`src/rtl/uart_ctrl.sv`:
```
// Register-mapped sequencer for the uart core: TX/RX byte FIFOs, core handshakes, baud divisor.
// Optional interrupt output enabled by defining UART_CTRL_IRQ_EN.
module uart_ctrl #(
    parameter int          TX_DEPTH     = 4,
    parameter int          RX_DEPTH     = 4,
    parameter logic [11:0] BAUD_DEFAULT = 12'd104
) (
    input  logic        clk,
    input  logic        rst,
    input  logic [1:0]  reg_addr,
    input  logic        reg_wr,
    input  logic        reg_rd,
    input  logic [11:0] reg_wdata,
    output logic [11:0] reg_rdata,
    output logic        uart_start_tx,
    output logic [7:0]  uart_tx_value,
    input  logic        uart_tx_done,
    input  logic        uart_rx_available,
    input  logic [7:0]  uart_rx_value,
    output logic        uart_rx_clear,
    output logic [11:0] uart_counter_end
`ifdef UART_CTRL_IRQ_EN
    ,
    output logic        irq
`endif
);

    localparam int TX_AW = $clog2(TX_DEPTH);
    localparam int RX_AW = $clog2(RX_DEPTH);
    localparam logic [TX_AW:0] TX_FULL_CNT = (TX_AW+1)'(TX_DEPTH);
    localparam logic [RX_AW:0] RX_FULL_CNT = (RX_AW+1)'(RX_DEPTH);
    localparam logic [TX_AW-1:0] TX_PTR_ONE = TX_AW'(1);
    localparam logic [RX_AW-1:0] RX_PTR_ONE = RX_AW'(1);
    localparam logic [TX_AW:0] TX_CNT_ONE = (TX_AW+1)'(1);
    localparam logic [RX_AW:0] RX_CNT_ONE = (RX_AW+1)'(1);

    localparam logic [1:0] ADDR_DATA   = 2'd0;
    localparam logic [1:0] ADDR_STATUS = 2'd1;
    localparam logic [1:0] ADDR_BAUD   = 2'd2;
    localparam logic [1:0] ADDR_CTRL   = 2'd3;

    localparam logic [2:0] S_IDLE    = 3'd0;
    localparam logic [2:0] S_TX_WAIT = 3'd1;
    localparam logic [2:0] S_TX_REL  = 3'd2;
    localparam logic [2:0] S_RX_WAIT = 3'd3;
    localparam logic [2:0] S_RX_ACK  = 3'd4;

    logic [2:0]       state;
    logic             tx_pending;
    logic             ack_first;
    logic             tx_en;
    logic             rx_en;
    logic             overrun;
    logic             ie_rx;
    logic             ie_tx;
    logic [11:0]      baud;

    logic [7:0]       tx_mem [TX_DEPTH];
    logic [TX_AW-1:0] tx_wr_ptr, tx_rd_ptr;
    logic [TX_AW:0]   tx_cnt;
    logic [7:0]       rx_mem [RX_DEPTH];
    logic [RX_AW-1:0] rx_wr_ptr, rx_rd_ptr;
    logic [RX_AW:0]   rx_cnt;

    logic tx_full, tx_empty, rx_full, rx_empty, busy;
    logic data_wr, data_rd, ctrl_wr, baud_wr;
    logic tx_flush, rx_flush, clr_overrun;
    logic tx_push, tx_pop, rx_push, rx_push_ok, rx_pop, overrun_set;
    logic [11:0] rd_mux;

    assign tx_full  = (tx_cnt == TX_FULL_CNT);
    assign tx_empty = (tx_cnt == '0);
    assign rx_full  = (rx_cnt == RX_FULL_CNT);
    assign rx_empty = (rx_cnt == '0);
    assign busy     = (state != S_IDLE) | ~tx_empty;

    assign data_wr     = reg_wr & (reg_addr == ADDR_DATA);
    assign data_rd     = reg_rd & (reg_addr == ADDR_DATA);
    assign ctrl_wr     = reg_wr & (reg_addr == ADDR_CTRL);
    assign baud_wr     = reg_wr & (reg_addr == ADDR_BAUD) & ~busy;
    assign tx_flush    = ctrl_wr & reg_wdata[2];
    assign rx_flush    = ctrl_wr & reg_wdata[3];
    assign clr_overrun = ctrl_wr & reg_wdata[4];

    // A pending (preempted) byte always goes out before anything new is popped.
    assign tx_pop      = (state == S_IDLE) & ~uart_rx_available & ~tx_pending & tx_en
                         & ~tx_empty & ~tx_flush;
    assign tx_push     = data_wr & (~tx_full | tx_pop);
    assign rx_pop      = data_rd & ~rx_empty;
    assign rx_push     = (state == S_RX_ACK) & ack_first;
    assign rx_push_ok  = rx_push & (~rx_full | rx_pop);
    assign overrun_set = rx_push & rx_full & ~rx_pop;

    assign uart_rx_clear    = ((state == S_IDLE) & ~rx_en) | (state == S_RX_ACK);
    assign uart_counter_end = baud;

    always_ff @(posedge clk) begin
        if (tx_push)
            tx_mem[tx_wr_ptr] <= reg_wdata[7:0];
        if (rx_push_ok)
            rx_mem[rx_wr_ptr] <= uart_rx_value;
    end

    always_ff @(posedge clk or posedge rst) begin
        if (rst) begin
            tx_wr_ptr <= '0;
            tx_rd_ptr <= '0;
            tx_cnt    <= '0;
        end else if (tx_flush) begin
            tx_wr_ptr <= '0;
            tx_rd_ptr <= '0;
            tx_cnt    <= '0;
        end else begin
            if (tx_push)
                tx_wr_ptr <= tx_wr_ptr + TX_PTR_ONE;
            if (tx_pop)
                tx_rd_ptr <= tx_rd_ptr + TX_PTR_ONE;
            case ({tx_push, tx_pop})
                2'b10:   tx_cnt <= tx_cnt + TX_CNT_ONE;
                2'b01:   tx_cnt <= tx_cnt - TX_CNT_ONE;
                default: tx_cnt <= tx_cnt;
            endcase
        end
    end

    always_ff @(posedge clk or posedge rst) begin
        if (rst) begin
            rx_wr_ptr <= '0;
            rx_rd_ptr <= '0;
            rx_cnt    <= '0;
        end else if (rx_flush) begin
            rx_wr_ptr <= '0;
            rx_rd_ptr <= '0;
            rx_cnt    <= '0;
        end else begin
            if (rx_push_ok)
                rx_wr_ptr <= rx_wr_ptr + RX_PTR_ONE;
            if (rx_pop)
                rx_rd_ptr <= rx_rd_ptr + RX_PTR_ONE;
            case ({rx_push_ok, rx_pop})
                2'b10:   rx_cnt <= rx_cnt + RX_CNT_ONE;
                2'b01:   rx_cnt <= rx_cnt - RX_CNT_ONE;
                default: rx_cnt <= rx_cnt;
            endcase
        end
    end

    always_ff @(posedge clk or posedge rst) begin
        if (rst) begin
            tx_en   <= 1'b1;
            rx_en   <= 1'b1;
            overrun <= 1'b0;
            baud    <= BAUD_DEFAULT;
        end else begin
            if (ctrl_wr) begin
                tx_en <= reg_wdata[0];
                rx_en <= reg_wdata[1];
            end
            if (baud_wr)
                baud <= reg_wdata;
            if (overrun_set)
                overrun <= 1'b1;
            else if (clr_overrun)
                overrun <= 1'b0;
        end
    end

`ifdef UART_CTRL_IRQ_EN
    always_ff @(posedge clk or posedge rst) begin
        if (rst) begin
            ie_rx <= 1'b0;
            ie_tx <= 1'b0;
            irq   <= 1'b0;
        end else begin
            if (ctrl_wr) begin
                ie_rx <= reg_wdata[5];
                ie_tx <= reg_wdata[6];
            end
            irq <= (ie_rx & (~rx_empty | overrun)) | (ie_tx & tx_empty & (state == S_IDLE));
        end
    end
`else
    assign ie_rx = 1'b0;
    assign ie_tx = 1'b0;
`endif

    always_comb begin
        rd_mux = '0;
        case (reg_addr)
            ADDR_DATA:   if (!rx_empty) rd_mux = {4'h0, rx_mem[rx_rd_ptr]};
            ADDR_STATUS: rd_mux = {6'b0, busy, overrun, rx_full, ~rx_empty, tx_empty, tx_full};
            ADDR_BAUD:   rd_mux = baud;
            ADDR_CTRL:   rd_mux = {5'b0, ie_tx, ie_rx, 3'b0, rx_en, tx_en};
            default:     rd_mux = '0;
        endcase
    end

    always_ff @(posedge clk or posedge rst) begin
        if (rst)
            reg_rdata <= '0;
        else if (reg_rd)
            reg_rdata <= rd_mux;
    end

    // Core handshake sequencer; RX is always serviced ahead of TX.
    always_ff @(posedge clk or posedge rst) begin
        if (rst) begin
            state         <= S_IDLE;
            uart_start_tx <= 1'b0;
            uart_tx_value <= '0;
            tx_pending    <= 1'b0;
            ack_first     <= 1'b0;
        end else begin
            case (state)
                S_IDLE: begin
                    if (uart_rx_available) begin
                        state <= S_RX_WAIT;
                    end else if (tx_pending) begin
                        uart_start_tx <= 1'b1;
                        state         <= S_TX_WAIT;
                    end else if (tx_pop) begin
                        uart_tx_value <= tx_mem[tx_rd_ptr];
                        uart_start_tx <= 1'b1;
                        tx_pending    <= 1'b1;
                        state         <= S_TX_WAIT;
                    end
                end
                S_TX_WAIT: begin
                    if (uart_tx_done) begin
                        uart_start_tx <= 1'b0;
                        tx_pending    <= 1'b0;
                        state         <= S_TX_REL;
                    end else if (uart_rx_available) begin
                        uart_start_tx <= 1'b0;
                        state         <= S_RX_WAIT;
                    end
                end
                S_TX_REL: begin
                    if (!uart_tx_done)
                        state <= S_IDLE;
                end
                S_RX_WAIT: begin
                    ack_first <= 1'b1;
                    state     <= S_RX_ACK;
                end
                S_RX_ACK: begin
                    ack_first <= 1'b0;
                    if (!uart_rx_available)
                        state <= S_IDLE;
                end
                default: state <= S_IDLE;
            endcase
        end
    end

endmodule
```
`config.mk`:
```
export PLATFORM = asap7
export DESIGN_NAME = uart_ctrl
export DESIGN_NICKNAME = d
export VERILOG_FILES = /design/src/rtl/uart_ctrl.sv
export SDC_FILE = /design/constraint.sdc
export NUM_CORES = 1
export LEC_CHECK = 0
export ABC_AREA = 0
export BUFFER_PORTS_ARGS = -buffer_cell BUFx3_ASAP7_75t_R
export CAP_MARGIN = 20
export CELL_PAD_IN_SITES_DETAIL_PLACEMENT = 1
export CELL_PAD_IN_SITES_GLOBAL_PLACEMENT = 1
export CORE_ASPECT_RATIO = 1.4
export CORE_UTILIZATION = 48
export CORNER = BC
export DETAILED_ROUTE_END_ITERATION = 10
export PLACE_DENSITY = 0.85
export SYNTH_ARGS = -nofsm -noshare
export SYNTH_HDL_FRONTEND = slang
export SYNTH_SLANG_ARGS = --single-unit
```
`constraint.sdc`:
```
# times in ps, capacitances in fF
create_clock -name clk -period 249 [get_ports clk]
set_input_delay 49.8 -clock clk [delete_from_list [all_inputs] [get_ports clk]]
set_output_delay 49.8 -clock clk [all_outputs]
set_load 1 [all_outputs]
```
==> run_results.csv <==
group,metric,value,unit
synth,yosysTopAreaCell,"DFFASRHQNx1",
synth,synth_compound_area_share,23.0,%
route,route.m4.wl,111,um
synth,synth_comb_area_leader,"compound AO/OA/AOI/OAI gates",
pwr,switchingPower,0.00128,W
pwr,p_per_area,38000,nW/um^2
clock_tree,cts_setup_buffers,0,
route,drcViolationCount,0,
synth,netlist_top_cells_count,"99 x NAND2x1, 97 x INVx1, 85 x OA21x2",
global_route,overflow,0,
clock_tree,clk_latency,62,ps
pwr,switching_share,32.2,%
clock_tree,cts_tree,"done",
timing,rsz0062_at_grt,"no",
floorplanning,io-pin-count,62,
global_route,grt_max_degree,36,
clock_tree,cts_made_buffers,17,
worst_hold_path,hp-start,"uart_rx_value[1]",
clock_tree,htreeDepth,4,
synth,ys_seq_area_share,44.5,%
synth,ys_ff_latch,119,
timing,relSlewSlack,59.6,%
clock_tree,clock_tree.root_cell,"BUFx4",
floorplanning,core_area,182,sq um
floorplanning,rows,59,
clock_tree,clock-sinks,119,
pwr,seq_power_share,37.6,%
pwr,internal-power,0.00270,W
setup_path,cp_max_fo,7,
job,maxCapViolCount,0,
final_layout,fillers,1292,
synth,synth_most_common_cell,"NAND2x1",
synth,ys.flop_type,"DFFHQNx1",
final_layout,synthToLayoutAreaGrowth,17.7,%
setup_path,worst_setup_path_start_kind,"flip-flop",
place,port_buffers,61,
route,m2_length,667,um
synth,netlist_top_cells_area,"DFFASRHQNx1 23%, DFFHQNx1 21%, OA21x2 9.8%, NAND2x1 9.7%, OA211x2 5.2%",
setup_path,cp.arrival,184,ps
floorplanning,die_w,13.5,um
timing,hold_viol_final,0,
route,drtIter0Drc,149,
place,place_hpwl,1.48,mm
timing,period_minus_slack,233,ps
final_layout,multi_input_area,41.0,sq um
route,highest_layer,"M5",
synth,syn_avg_cell_area,0.132,sq um
synth,synth_cell_type_count,41,
timing,fin_hold_ws,4.74,ps
route,wl,1.97,mm
synth,synthesis.area,88.9,sq um
pwr,p_leak,60.6,nW
global_route,grt.total_usage,10.3,%
synth,syn_inst,671,
clock_tree,clk_path_buf_depth,2,
pwr,p_clk_share,23.3,%
timing,setup_viol,0,
synth,yosys.area_share.xor_xnor,0.180,%
final_layout,seqCellArea,39.5,sq um
synth,netlist.area_leader.share,23.5,%
timing,tightest_slew,129,ps
route,dr_wl_m3,1.12,mm
floorplanning,initial_core_util,48.7,%
pwr,p_comb_share,39.1,%
route,drt_first_pass_iters,4,
timing,fmax,4290,MHz
route,viasPerCell,6.90,
outcome,status,"finished clean",
setup_path,cp-startpoint,"state[0]",
timing,final.setup.tns,0,ps
setup_path,r2r-start,"tx_cnt[2]",
final_layout,diodes,0,
floorplanning,fp.dieH,18.1,um
floorplanning,dieArea,244,sq um
clock_tree,clk_pin_slew_worst_paths,11,ps
route,ant_nets,0,
final_layout,nets,822,
global_route,first_global_vias,6394,
pwr,ir_worst_vdd,0.00724,V
synth,ys_warn_count,1,
place,finalWeightedCongestion,0.557,
setup_path,end_kind,"primary output",
timing,drv_slew,0,
synth,ys_async_sr_fraction,46.2,%
synth,yosys.area_share.simple,22.9,%
synth,synthAdderAreaFrac,0,%
setup_path,crit_type,"reg2out",
route,vias,6385,
worst_hold_path,timing.hold.worst.class,"in2reg",
setup_path,crit_required,199,ps
timing,skew,3.33,ps
route,wire_per_inst,2.13,um
final_layout,drive_above_1_share,34.9,%
timing,period_share,93.7,%
global_route,grt_pass1_wl,3.18,mm
per-stage QoR:
step / util, % / total power, W / area (sq um) / setup WS [ps] / cells
5_1_grt: 57.4 / 0.00410 / 105 / 8.51 / 925
3_5_place_dp: 54.0 / 0.00306 / 98.6 / 23.5 / 889
4_1_cts: 57.3 / 0.00399 / 104 / 14.1 / 922
2_1_floorplan: - / 0.00280 / 91.2 / 17.6 / 725
6_report: 57.4 / 0.00398 / 105 / 15.6 / 925
3_3_place_gp: 54.0 / 0.00302 / 98.6 / 27.5 / 889
cell families (layout without fill, tap and decap cells):
logic type	count (synthesis)	count (layout)
buf+inv	142	224
simple gates	219	219
other cells	1	55
compound gates	189	189
flops	119	119
xor+xnor	1	1
repair_timing:
action                                 4_1_cts  5_1_grt
resized for setup                            0        0
endpoints found under the hold margin        1        3
hold buffers                                 1        3
state kept, by name, indices dropped and copies added (netlist names):
name / cells
tx_mem: 32
tx_wr_ptr: 2
uart_start_tx: 1
overrun: 1
tx_pending: 1
state: 3
rx_rd_ptr: 2
rx_en: 1
ack_first: 1
uart_counter_end: 12
rx_wr_ptr: 2
reg_rdata: 12
tx_en: 1
tx_cnt: 3
rx_mem: 32
uart_tx_value: 8
rx_cnt: 3
tx_rd_ptr: 2
cell usage in the layout, fill, tap and decap left out, types with 23 or more instances in the layout:
| cell | n |
|---|---|
| TIEHIx1 | 55 |
| DFFHQNx1 | 64 |
| DFFASRHQNx1 | 55 |
| OA211x2 | 40 |
| AO21x1 | 23 |
| OR3x1 | 24 |
| NAND2x1 | 99 |
| OA21x2 | 85 |
| BUFx3 | 91 |
| INVx1 | 97 |
routing by layer:
layer / global-route usage [%] / vias to the layer above
M7: 0 / -
M6: 0 / 0
M5: 3.76 / 0
M4: 2.31 / 59
M3: 23.9 / 248
M2: 19.9 / 3632
M1: - / 2446
cell type report:
type | count | area share [%]
clock buffers | 25 | 4.97
clock inverters | 7 | 0.571
inverters | 97 | 4.05
multi-input cells | 409 | 39.2
flip-flops and latches | 119 | 37.8
well taps | 118 | 3.29
tie cells | 55 | 2.30
repair buffers | 95 | 7.89
power by group through the flow:
stage,logic (W),registers [W],clock network (W)
after floorplan,0.00134,0.00146,0
after global placement,0.00151,0.00151,0
after detailed placement,0.00154,0.00152,0
after CTS,0.00156,0.00150,0.000932
after global routing,0.00163,0.00152,0.000959
final,0.00156,0.00150,0.000926
path summary, 6_finish.rpt:
| check | endpoint | slack [ps] | cells past startpoint |
|---|---|---|---|
| max in group asynchronous | rx_wr_ptr[1] | 160 | 3 |
| hold reg to reg | reg_rdata[3] | 39 | 1 |
| setup reg to reg | tx_mem[3][7] | 23 | 5 |
| hold / removal | rx_mem[2][1] | 5 | 2 |
| min in group asynchronous | uart_tx_value[7] | 16 | 2 |
| setup / recovery | uart_rx_clear | 16 | 3 |
critical path, stage by stage (launching register included):
cell and delay [ps]:
DFFASRHQNx1 55, BUFx3 25, OA211x2 27, BUFx3 13
Note: power is estimated with default switching activity, not from simulation.
